`src/rtl/fft_ctrl_pkg.sv`:
```
`default_nettype none
// ============================================================================
//  Module   : fft_ctrl_pkg
//  Purpose  : Shared state encoding and helpers for the pipeline flow
//             controller family.
//  Revision : 1.0 - initial release
// ============================================================================
package fft_ctrl_pkg;

    localparam int STATE_W = 2;

    // Controller states; the encoding is shared with other blocks.
    typedef enum logic [STATE_W-1:0] {
        IDLE  = 2'd0,
        RUN   = 2'd1,
        FLUSH = 2'd2,
        DONE  = 2'd3
    } state_t;

    // Busy means words may still be moving through the controlled pipe.
    function automatic logic state_is_busy(input state_t s);
        return (s == RUN) || (s == FLUSH);
    endfunction

endpackage : fft_ctrl_pkg
`default_nettype wire

```
`src/rtl/delay_unit.sv`:
```
`default_nettype none
// ============================================================================
//  Module   : delay_unit
//  Purpose  : Generic enabled shift register of 'delay' stages, BITNESS bits
//             wide, with selectable reset style (none / sync / async, either
//             polarity).
//  Revision : 1.0 - initial release
// ============================================================================
module delay_unit #(
    parameter int BITNESS     = 8,
    parameter int delay       = 1,
    parameter int ENABLE      = 1,
    parameter int RESET       = 1,
    parameter int synch_RESET = 0,
    parameter int RESET_LEVEL = 1
) (
    input  logic               clk,
    input  logic               rst,
    input  logic               i_en,
    input  logic [BITNESS-1:0] i_din,
    output logic [BITNESS-1:0] o_dout
);

    logic [BITNESS-1:0] r_stage [0:delay-1];
    logic [BITNESS-1:0] w_d     [0:delay-1];
    logic               w_shift;

    // Without an enable the line shifts every cycle.
    generate
        if (ENABLE != 0) begin : g_enabled
            assign w_shift = i_en;
        end else begin : g_free_running
            assign w_shift = 1'b1;
        end
    endgenerate

    // Next value of every stage: stage 0 takes the input, the rest the predecessor.
    always_comb begin
        w_d[0] = i_din;
        for (int k = 1; k < delay; k++) begin
            w_d[k] = r_stage[k-1];
        end
    end

    // Stage registers; the reset flavour is chosen at elaboration time.
    generate
        if ((RESET != 0) && (synch_RESET == 0) && (RESET_LEVEL != 0)) begin : g_arst_high
            // Asynchronous active-high reset clears every stage.
            always_ff @(posedge clk or posedge rst) begin
                if (rst) begin
                    for (int k = 0; k < delay; k++) r_stage[k] <= '0;
                end else if (w_shift) begin
                    for (int k = 0; k < delay; k++) r_stage[k] <= w_d[k];
                end
            end
        end else if ((RESET != 0) && (synch_RESET == 0)) begin : g_arst_low
            // Asynchronous active-low reset clears every stage.
            always_ff @(posedge clk or negedge rst) begin
                if (!rst) begin
                    for (int k = 0; k < delay; k++) r_stage[k] <= '0;
                end else if (w_shift) begin
                    for (int k = 0; k < delay; k++) r_stage[k] <= w_d[k];
                end
            end
        end else if (RESET != 0) begin : g_srst
            // Synchronous reset at the configured level clears every stage.
            always_ff @(posedge clk) begin
                if (rst == (RESET_LEVEL != 0)) begin
                    for (int k = 0; k < delay; k++) r_stage[k] <= '0;
                end else if (w_shift) begin
                    for (int k = 0; k < delay; k++) r_stage[k] <= w_d[k];
                end
            end
        end else begin : g_no_reset
            // Pure data line, contents undefined until filled.
            always_ff @(posedge clk) begin
                if (w_shift) begin
                    for (int k = 0; k < delay; k++) r_stage[k] <= w_d[k];
                end
            end
        end
    endgenerate

    assign o_dout = r_stage[delay-1];

endmodule : delay_unit
`default_nettype wire

```
`src/rtl/pipe_flow_ctrl.sv`:
```
`default_nettype none
// ============================================================================
//  Module   : pipe_flow_ctrl
//  Purpose  : Flow controller for a fixed-latency delay line. Tracks word
//             validity through a 1-bit shadow delay line, throttles upstream,
//             stalls on downstream backpressure and sequences a drain/flush.
//  Revision : 1.0 - initial release
// ============================================================================
module pipe_flow_ctrl #(
    parameter int DELAY = 3,
    parameter int CNT_W = $clog2(DELAY + 1)
) (
    input  logic             CLK,
    input  logic             RST,
    input  logic             i_START,
    input  logic             i_FLUSH,
    input  logic             i_VALID,
    output logic             o_READY,
    output logic             o_VALID,
    input  logic             i_READY,
    output logic             o_EN,
    output logic [CNT_W-1:0] o_COUNT,
    output logic             o_BUSY,
    output logic             o_FLUSH_DONE
);

    import fft_ctrl_pkg::*;

    state_t             r_state;
    state_t             w_state_next;
    logic [CNT_W-1:0]   r_count;
    logic [CNT_W-1:0]   w_count_next;
    logic               w_en;
    logic               w_out_vld;
    logic               w_transfer;
    logic               w_delivery;

    // The whole line only stalls when the word at the output is not taken.
    assign w_en = ~w_out_vld | i_READY;

    // Upstream is accepted only while running; a flush request closes the
    // input in the same cycle it arrives.
    assign o_READY    = w_en & (r_state == RUN) & ~i_FLUSH;
    assign w_transfer = i_VALID & o_READY;
    assign w_delivery = w_out_vld & i_READY;

    // Shadow valid chain: one bit per stage of the controlled data line.
    delay_unit #(
        .BITNESS     (1),
        .delay       (DELAY),
        .ENABLE      (1),
        .RESET       (1),
        .synch_RESET (0),
        .RESET_LEVEL (1)
    ) u_vld_chain (
        .clk    (CLK),
        .rst    (RST),
        .i_en   (w_en),
        .i_din  (w_transfer),
        .o_dout (w_out_vld)
    );

    // Occupancy: words enter on transfer and leave on delivery.
    always_comb begin
        w_count_next = r_count;
        case ({w_transfer, w_delivery})
            2'b10:   w_count_next = r_count + CNT_W'(1);
            2'b01:   w_count_next = r_count - CNT_W'(1);
            default: w_count_next = r_count;
        endcase
    end

    // Occupancy register.
    always_ff @(posedge CLK or posedge RST) begin
        if (RST) begin
            r_count <= '0;
        end else begin
            r_count <= w_count_next;
        end
    end

    // Next-state logic; flush has priority over start in IDLE.
    always_comb begin
        w_state_next = r_state;
        case (r_state)
            IDLE: begin
                if (i_FLUSH) begin
                    w_state_next = DONE;
                end else if (i_START) begin
                    w_state_next = RUN;
                end
            end
            RUN: begin
                if (i_FLUSH) begin
                    w_state_next = FLUSH;
                end
            end
            FLUSH: begin
                // Leave as soon as the last word is delivered, not a cycle later.
                if (w_count_next == '0) begin
                    w_state_next = DONE;
                end
            end
            DONE: begin
                w_state_next = IDLE;
            end
            default: begin
                w_state_next = IDLE;
            end
        endcase
    end

    // State register.
    always_ff @(posedge CLK or posedge RST) begin
        if (RST) begin
            r_state <= IDLE;
        end else begin
            r_state <= w_state_next;
        end
    end

    assign o_EN         = w_en;
    assign o_VALID      = w_out_vld;
    assign o_COUNT      = r_count;
    assign o_BUSY       = state_is_busy(r_state);
    assign o_FLUSH_DONE = (r_state == DONE);

endmodule : pipe_flow_ctrl
`default_nettype wire

```
`config.mk`:
```
export PLATFORM = asap7
export DESIGN_NAME = pipe_flow_ctrl
export DESIGN_NICKNAME = d
export VERILOG_FILES = /design/src/rtl/fft_ctrl_pkg.sv /design/src/rtl/delay_unit.sv /design/src/rtl/pipe_flow_ctrl.sv
export SDC_FILE = /design/constraint.sdc
export NUM_CORES = 1
export LEC_CHECK = 0
export BUFFER_PORTS_ARGS = -buffer_cell BUFx2_ASAP7_75t_R
export CORE_AREA = 2 2 6.1 6.3
export CORNER = TC
export CTS_BUF_LIST = BUFx4_ASAP7_75t_R
export DETAILED_ROUTE_END_ITERATION = 8
export DIE_AREA = 0 0 8.1 8.3
export PLACE_DENSITY_LB_ADDON = 0.08
export SLEW_MARGIN = 20
export SYNTH_ARGS = -nofsm -noshare
export SYNTH_HDL_FRONTEND = slang
export SYNTH_SLANG_ARGS = --single-unit
```
`constraint.sdc`:
```
# times in ps, capacitances in fF
create_clock -name CLK -period 250 [get_ports CLK]
set_input_delay 50 -clock CLK [delete_from_list [all_inputs] [get_ports CLK]]
set_output_delay 50 -clock CLK [all_outputs]
set_load 0.5 [all_outputs]
```
==> results.cfg, run 1 <==
[synthesis]
synthTopCellsByArea = DFFASRHQNx1 (43%), AO21x1 (7.1%), INVx1 (6.4%), XNOR2x1 (5.7%), BUFx6f (4.8%)
syn_inst = 45
syn_area_um2 = 6.138
yosys-top-cells-count = INVx1 (9), DFFASRHQNx1 (7), AO21x1 (5)
ys_types = 21
synth-main-ff-cell = DFFASRHQNx1
yosys_warnings = 1
ys_ff_latch = 7
synthMostInstantiatedCell = INVx1
avgSynthCellArea_um2 = 0.1364
yosys.area.top_type_share = 0.4323
synth_top_area_cell = DFFASRHQNx1
yosysSeqAreaShare = 0.4323
synthArstFlopShare = 1.000

[setup_path]
crit_chain = OR2x2, AND4x2, BUFx2
cp_top_family = simple AND/OR/NAND/NOR gates
cp_num_buf_inv = 1
critPathRequiredTime_ps = 200
cp_max_fo = 5
path_class = flop to output pin
end_kind = output pin
slowest_stage = DFFASRHQNx1
arrival_ps = 194
max_stage_delay_ps = 58
start_kind = flop

[placed_design]
hpwl_um = 104.8
globalplace.congestion = 0.4912
portBuffers = 12

[sta]
finalSetupViolCount = 0
finalCriticalPeriod_ps = 243.8
finalSetupTns_ps = 0
hold_viol = 0
fin_worst_skew_ps = 2.041
worst-slew-pin-transition_ps = 59.15
final-max-slew-violation-count = 0
rsz0062_at_grt = false
fmax_mhz = 4101
maxSlewHeadroom = 0.8152
period_share = 0.9753

[floorplanning]
die_x_um = 8.100
core-area_um2 = 16.18
io_pins = 13
die_h_um = 8.300
std_cell_rows = 15
start_util = 0.3793
die-area_um2 = 67.23

[status]
status = finished clean

[routing]
drt-m2-wl_um = 46
antenna_left = 0
via_per_inst = 4.505
wl_m3_um = 56
drt_wl_total_um = 122
drt_iter0_markers = 4
firstDrtPassIters = 2
routed.top_layer = M5
dr_wl_m4_um = 12
routedWlPerCell_um = 1.208
num_vias = 455
drc = 0

[cells_and_area]
syn2layout_area_growth_pct = 42.52
n_antenna_cell = 0
nNetsFinal = 78
final_util = 0.5405
drive_gt1_frac = 0.4366

[global_route]
gr-total-overflow = 0
grt_pass1_wl_um = 205
grt_use_total = 0.02520
grt_pass1_vias = 469
grt_max_degree = 8

[clocking]
cts_buffers = 3
clock_sinks = 7
htreeDepth = 1
insertion_delay_ps = 46
clockBufferDepth = 2
clk_pin_slew_ps = 14
cts_resized = 0
cts_tree = done
cts_root_buffer = BUFx4

[pwr]
leakagePower_nw = 5.748
ir_drop_v = 0.005319
powerDensity_mw_per_mm2 = 24780

[run]
max-cap-violations = 0

[hold_path]
hp-class = input pin to async pin
## worst reg2reg max path, stage by stage (launching register included)
cell,delay [ps]
DFFASRHQNx1,65
BUFx3,24
AND4x2,44
AND3x1,28
AO21x1,20
XNOR2x1,23
## timing repair
item,in CTS,in global routing
setup buffers,2,1
pin swaps,0,0
setup endpoints to repair,1,1
hold buffers,0,0
## cell type report
| type | count | area, um^2 |
|---|---|---|
| Fill cell | 99 | 7.436 |
| Multi-Input combinational cell | 25 | 2.697 |
| Sequential cell | 7 | 2.654 |
| Timing Repair Buffer | 18 | 1.400 |
| Tap cell | 30 | 0.8748 |
| Inverter | 10 | 0.4520 |
| Clock buffer | 3 | 0.3062 |
| Tie cell | 7 | 0.3062 |
| Clock inverter | 1 | 0.05832 |
## cell usage in the layout (no fill, tap or decap), drive strengths merged
cell type / n
OR2: 1
NOR2: 1
XNOR2: 2
OA21: 2
OA211: 1
AOI21: 1
AND2: 1
AND3: 2
XOR2: 1
TIEHI: 7
OR4: 1
BUF: 21
AO32: 1
INV: 11
NOR3: 1
NAND2: 2
OR3: 1
AO21: 5
DFFASRHQN: 7
AND4: 2
## per-stage QoR
step	power (mW)	instance area, um^2	std cells	worst slack (ps)	hold slack [ps]
after detailed placement	0.1727	8.121	94	21.17	57.58
after CTS	0.2160	8.661	100	3.781	13.91
after global placement	0.1721	8.121	94	22.62	59.01
final	0.2168	8.748	101	6.183	13.43
after global routing	0.2272	8.748	101	0.1844	13.37
after floorplan	0.1440	6.401	51	20.66	43.58
## flip-flops by register name, indices dropped and copies added (netlist names)
register and cells:
u_vld_chain.o_dout 1, o_COUNT 2, u_vld_chain.r_stage 2, r_state 2
## final timing paths
path	startpoint	endpoint	slack, ps	cells past startpoint
setup / recovery	u_vld_chain.o_dout	o_READY	6	3
hold / removal	RST	r_state[1]	13	2
setup reg to reg	r_state[1]	o_COUNT[1]	26	5
hold reg to reg	u_vld_chain.r_stage[1]	u_vld_chain.o_dout	59	1
max in group asynchronous	RST	o_COUNT[1]	221	2
min in group CLK	i_VALID	u_vld_chain.r_stage[2]	25	2
## power breakdown
group          switching, mW  internal, mW  total [mW]
logic                 0.0462        0.0682       0.114
registers             0.0143        0.0525      0.0668
clock network         0.0133        0.0224      0.0356
## cells by family (layout without fill, tap and decap cells)
family          after synthesis  in the layout  share of synthesized area
compound gates               10             10                     0.1615
xor+xnor                      3              3                    0.08314
buf+inv                      12             32                     0.1211
flops                         7              7                     0.4323
other cells                   1              7                   0.007126
simple gates                 12             12                     0.1948
## routing by layer
layer / track usage / vias up
M1: - / 186
M2: 0.04702 / 237
M3: 0.04596 / 22
M4: 0.01860 / 10
M5: 0.01307 / 0
M6: 0 / 0
M7: 0 / -
No activity file was read; power rests on OpenSTA's default activity.
==> run 2, diff against run 1 <==
--- a/config.mk
+++ b/config.mk
@@ -5,14 +5,16 @@
 export SDC_FILE = /design/constraint.sdc
 export NUM_CORES = 1
 export LEC_CHECK = 0
-export BUFFER_PORTS_ARGS = -buffer_cell BUFx2_ASAP7_75t_R
-export CORE_AREA = 2 2 6.1 6.3
+export BUFFER_PORTS_ARGS = -buffer_cell BUFx3_ASAP7_75t_R
+export CORE_MARGIN = 2
+export CORE_UTILIZATION = 40
 export CORNER = TC
 export CTS_BUF_LIST = BUFx4_ASAP7_75t_R
 export DETAILED_ROUTE_END_ITERATION = 8
-export DIE_AREA = 0 0 8.1 8.3
 export PLACE_DENSITY_LB_ADDON = 0.08
 export SLEW_MARGIN = 20
 export SYNTH_ARGS = -nofsm -noshare
 export SYNTH_HDL_FRONTEND = slang
+export SYNTH_HIERARCHICAL = 1
+export SYNTH_MINIMUM_KEEP_SIZE = 0
 export SYNTH_SLANG_ARGS = --single-unit
==> run 2 against run 1 <==
Effect of this change:
- area after synthesis increased by 9.5%
- via count rose by 6.4%
- register-to-register slack worse by 3 ps
- synthesized cell count is 11% higher
- combinational power increased by 35%
- cell area grew 12%
==> results.cfg, run 2 <==
[status]
status = finished clean

[pwr]
powerDensity_mw_per_mm2 = 27560
combPwrFrac = 0.573
power_frac_seq = 0.273
power.share.clock = 0.154
ir_drop_v = 0.006334
leakagePower_nw = 7.191
p_total_uw = 269.2
internal_power_uw = 180.5
p_sw_uw = 88.64
swShare = 0.3293

[synthesis]
syn_inst = 50
yosys-top-cells-count = INVx1 (9), DFFASRHQNx1 (7), NAND2x1 (4)
yosysSeqAreaShare = 0.3948
synthArstFlopShare = 1.000
synthMostInstantiatedCell = INVx1
synth_top_area_cell = DFFASRHQNx1
syn_area_um2 = 6.721
avgSynthCellArea_um2 = 0.1344
synth-main-ff-cell = DFFASRHQNx1
synthTopCellsByArea = DFFASRHQNx1 (39%), INVx1 (5.9%), NAND2x1 (5.2%), XNOR2x2 (4.8%), AND4x2 (3.5%)
ys_types = 27
ys_ff_latch = 7
yosys_warnings = 33
yosys.area.top_type_share = 0.3948

[cells_and_area]
nNetsFinal = 83
final_util = 0.6467
drive_gt1_frac = 0.5132
stdcell_count = 104
layout_common_cells = BUFx3 (18), INVx1 (7), DFFASRHQNx1 (7), TIEHIx1 (7)
n_antenna_cell = 0
num-fill-cells = 84
final_area_um2 = 9.769
layout_commonest_cell = BUFx3
syn2layout_area_growth_pct = 45.34

[routing]
drt-m2-wl_um = 51
drt_wl_total_um = 129
drc = 0
antenna_left = 0
dr_wl_m4_um = 13
firstDrtPassIters = 2
routedWlPerCell_um = 1.240
num_vias = 484
via_per_inst = 4.654
drt_iter0_markers = 7
wl_m3_um = 52

[sta]
finalSetupViolCount = 0
layout_setup_ws_ps = 1.047
worst-slew-pin-transition_ps = 52.89
final-max-slew-violation-count = 0
finalSetupTns_ps = 0
maxSlewHeadroom = 0.8347
period_share = 0.9958
hold_viol = 0
hold_slack_ps = 3.203
finalCriticalPeriod_ps = 249.0
fmax_mhz = 4017
fin_worst_skew_ps = 1.151
rsz0062_at_grt = true

[hold_path]
hp-class = input pin to async pin

[setup_path]
arrival_ps = 199
start_kind = flop
cp_max_fo = 4
path_class = flop to output pin
end_kind = output pin
critPathRequiredTime_ps = 200

[placed_design]
place_inst = 96
portBuffers = 12
globalplace.congestion = 0.5171
dp_slack_ps = 17.91
hpwl_um = 106.8
dpl_cell_area_um2 = 8.835

[clocking]
cts_buffers = 3
hold_buffers = 0
cts_tree = done
insertion_delay_ps = 46
clockBufferDepth = 2
clock_sinks = 7
clk_pin_slew_ps = 13
cts_root_buffer = BUFx4
htreeDepth = 1

[floorplanning]
die_h_um = 8.099
die_x_um = 8.099
start_util = 0.4450
core-area_um2 = 15.10
std_cell_rows = 14
io_pins = 13
die-area_um2 = 65.59

[global_route]
grt_pass1_wl_um = 213
grt_pass1_vias = 471
gr-total-overflow = 0
grt_use_total = 0.02633
grt_max_degree = 6

[run]
max-cap-violations = 0
==> run 2: power groups by stage <==
stage / clock network [mW] / logic [mW] / registers (mW)
floorplan: 0 / 0.101 / 0.0744
CTS: 0.0416 / 0.146 / 0.0752
detailed placement: 0 / 0.138 / 0.0754
global route: 0.0443 / 0.162 / 0.0751
finish: 0.0413 / 0.154 / 0.0735
global placement: 0 / 0.138 / 0.0749
==> run 2: layout make-up <==
cell class	instances	area [um^2]	share of cell area
flip-flops and latches	7	2.654	0.2716
tie cells	7	0.3062	0.03134
clock buffers	4	0.4082	0.04179
multi-input cells	28	3.310	0.3388
well taps	28	0.8165	0.08358
repair buffers	19	1.720	0.1761
inverters	11	0.5540	0.05672
==> run 2: final timing paths <==
| path | cells past startpoint | start | slack, ps | end |
|---|---|---|---|---|
| max | 5 | u_vld_chain/o_dout | 1 | o_READY |
| min | 2 | RST | 3 | u_vld_chain/r_stage[2] |
| max reg2reg | 5 | r_state[0] | 23 | r_state[0] |
| min reg2reg | 1 | u_vld_chain/r_stage[1] | 58 | u_vld_chain/r_stage[1] |
| max in group asynchronous | 2 | RST | 230 | r_state[0] |
| min in group CLK | 3 | i_FLUSH | 41 | r_state[1] |
==> run 2: logic make-up (layout without fill, tap and decap cells) <==
logic type                Yosys count  count (layout)  share of synthesized area
and+or+nand+nor                    17              17                     0.2690
buffers and inverters              13              34                     0.1128
AOI/OAI and AO/OA                   7               7                     0.1128
DFF                                 7               7                     0.3948
xor gates and xnor gates            4               4                    0.09761
other                               2               7                    0.01302
==> run 2: timing repair <==
item / CTS / global route
setup buffers: 2 / 2
gates cloned: 0 / 0
resized for setup: 3 / 2
setup endpoints to repair: 2 / 3
pin swaps: 2 / 1
==> run 2: critical path, cell delays in order, from the launching register on <==
cell	delay, ps
DFFASRHQNx1	58
INVx2	13
INVx2	10
OR2x6	23
AND4x2	32
BUFx3	17
==> run 2: routing by layer <==
layer | part of all wire | up-vias | global-route usage
M2 | 0.40 | 246 | 0.05348
M3 | 0.40 | 26 | 0.03896
M6 | 0 | 0 | 0
M1 | - | 202 | -
M4 | 0.10 | 10 | 0.01966
M7 | 0 | - | 0
M5 | 0.085 | 0 | 0.02052
==> run 3, diff against run 2 <==
--- a/config.mk
+++ b/config.mk
@@ -12,6 +12,7 @@
 export CTS_BUF_LIST = BUFx4_ASAP7_75t_R
 export DETAILED_ROUTE_END_ITERATION = 8
 export PLACE_DENSITY_LB_ADDON = 0.08
+export REMOVE_ABC_BUFFERS = 1
 export SLEW_MARGIN = 20
 export SYNTH_ARGS = -nofsm -noshare
 export SYNTH_HDL_FRONTEND = slang
==> run 3 against run 2 <==
Effect of this change:
- total power down 2.2%
- first-iteration DRC count up 57%
- routed wire length down 2.3%
- setup slack better by 2.2 ps
- combinational power down 3%
- cell count down 0.96%
- clock-buffer cell count unchanged
- flip-flop and latch count unchanged
- core utilization down 1.4 points
- global-route usage about the same
- highest routed layer unchanged
==> results.cfg, run 3 (same netlist as run 2, synthesis figures left out) <==
[cells_and_area]
n_antenna_cell = 0
final_util = 0.6332
final_area_um2 = 9.564
layout_common_cells = BUFx3 (17), INVx1 (7), DFFASRHQNx1 (7), TIEHIx1 (7)
nNetsFinal = 82
layout_commonest_cell = BUFx3
drive_gt1_frac = 0.5067
syn2layout_area_growth_pct = 42.31

[routing]
via_per_inst = 4.738
drc = 0
num_vias = 488
antenna_left = 0
drt_wl_total_um = 126
drt_iter0_markers = 11
routedWlPerCell_um = 1.223
firstDrtPassIters = 2

[clocking]
insertion_delay_ps = 46
clockBufferDepth = 2
htreeDepth = 1
clk_pin_slew_ps = 12
clock_sinks = 7
cts_buffers = 3
cts_root_buffer = BUFx4
hold_buffers = 0
cts_tree = done

[sta]
finalSetupTns_ps = 0
fmax_mhz = 4053
maxSlewHeadroom = 0.8298
hold_slack_ps = 3.835
layout_setup_ws_ps = 3.286
period_share = 0.9869
rsz0062_at_grt = true
finalCriticalPeriod_ps = 246.7
final-max-slew-violation-count = 0
worst-slew-pin-transition_ps = 54.46
finalSetupViolCount = 0
fin_worst_skew_ps = 1.172
hold_viol = 0

[setup_path]
end_kind = output pin
crit_chain = INVx2, INVx2, OR2x2, AND4x2, BUFx3
cp_num_buf_inv = 3
start_kind = flop
critPathRequiredTime_ps = 200
path_class = flop to output pin
slowest_stage = DFFASRHQNx1
path_common_cell = INVx2
max_stage_delay_ps = 58
cp_top_family = flip-flops
cp_max_fo = 3
arrival_ps = 197

[placed_design]
dpl_cell_area_um2 = 8.923
dp_slack_ps = 21.12
hpwl_um = 104.9
portBuffers = 12
globalplace.congestion = 0.5219

[global_route]
grt_max_degree = 8
gr-total-overflow = 0
grt_pass1_vias = 451
grt_use_total = 0.02645
grt_pass1_wl_um = 213

[floorplanning]
core-area_um2 = 15.10
die_h_um = 8.099
die-area_um2 = 65.59
std_cell_rows = 14
start_util = 0.4450
io_pins = 13
die_x_um = 8.099

[pwr]
ir_drop_v = 0.006506
powerDensity_mw_per_mm2 = 27530
leakagePower_nw = 6.791

[run]
max-cap-violations = 0

[hold_path]
hp-class = input pin to async pin

[status]
status = finished clean
-- run 3: cell types whose count changed in the layout (fill, tap and decap cells not counted), sizes merged --
cell	delta
BUF	-1
-- run 3: timing repair --
item,CTS,global route
setup buffers,2,0
gates resized for setup,2,1
endpoints found under the hold margin,0,0
pin swaps,1,2
setup endpoints to repair,2,2
-- run 3: cell type report --
type / count / area [um^2]
Clock buffer: 4 / 0.4082
Fill cell: 91 / 5.540
Inverter: 11 / 0.5540
Multi-Input combinational cell: 28 / 3.222
Sequential cell: 7 / 2.654
Tap cell: 28 / 0.8165
Tie cell: 7 / 0.3062
Timing Repair Buffer: 18 / 1.604
-- run 3: through the flow --
step | std cells | power (mW)
finish | 103 | 0.2633
global route | 103 | 0.2755
CTS | 103 | 0.2654
detailed placement | 97 | 0.2174
global placement | 97 | 0.2164
floorplan | 53 | 0.1674
-- run 3: path summary, 6_finish.rpt --
kind | slack, ps | cells after the start | startpoint | end
max | 3 | 5 | u_vld_chain/o_dout | o_READY
min in group CLK | 41 | 3 | i_FLUSH | r_state[1]
min | 4 | 2 | RST | u_vld_chain/o_dout
max in group asynchronous | 230 | 2 | RST | o_COUNT[0]
min reg2reg | 58 | 1 | u_vld_chain/r_stage[1] | u_vld_chain/r_stage[1]
max reg2reg | 22 | 5 | r_state[0] | r_state[0]
-- run 3: report_power, final --
| part | leakage, nW | switching, mW | internal (mW) |
|---|---|---|---|
| registers | 1.22 | 0.0162 | 0.0576 |
| clock network | 0.477 | 0.0122 | 0.0284 |
| logic | 5.10 | 0.0587 | 0.0902 |
| total | 6.79 | 0.0871 | 0.176 |
-- run 3: metal layers --
layer	wire length, um	global-route usage	vias up
M7	0	0	-
M6	0	0	0
M5	9	0.01803	0
M4	12	0.01720	9
M3	52	0.04453	24
M2	52	0.05198	255
M1	-	-	200
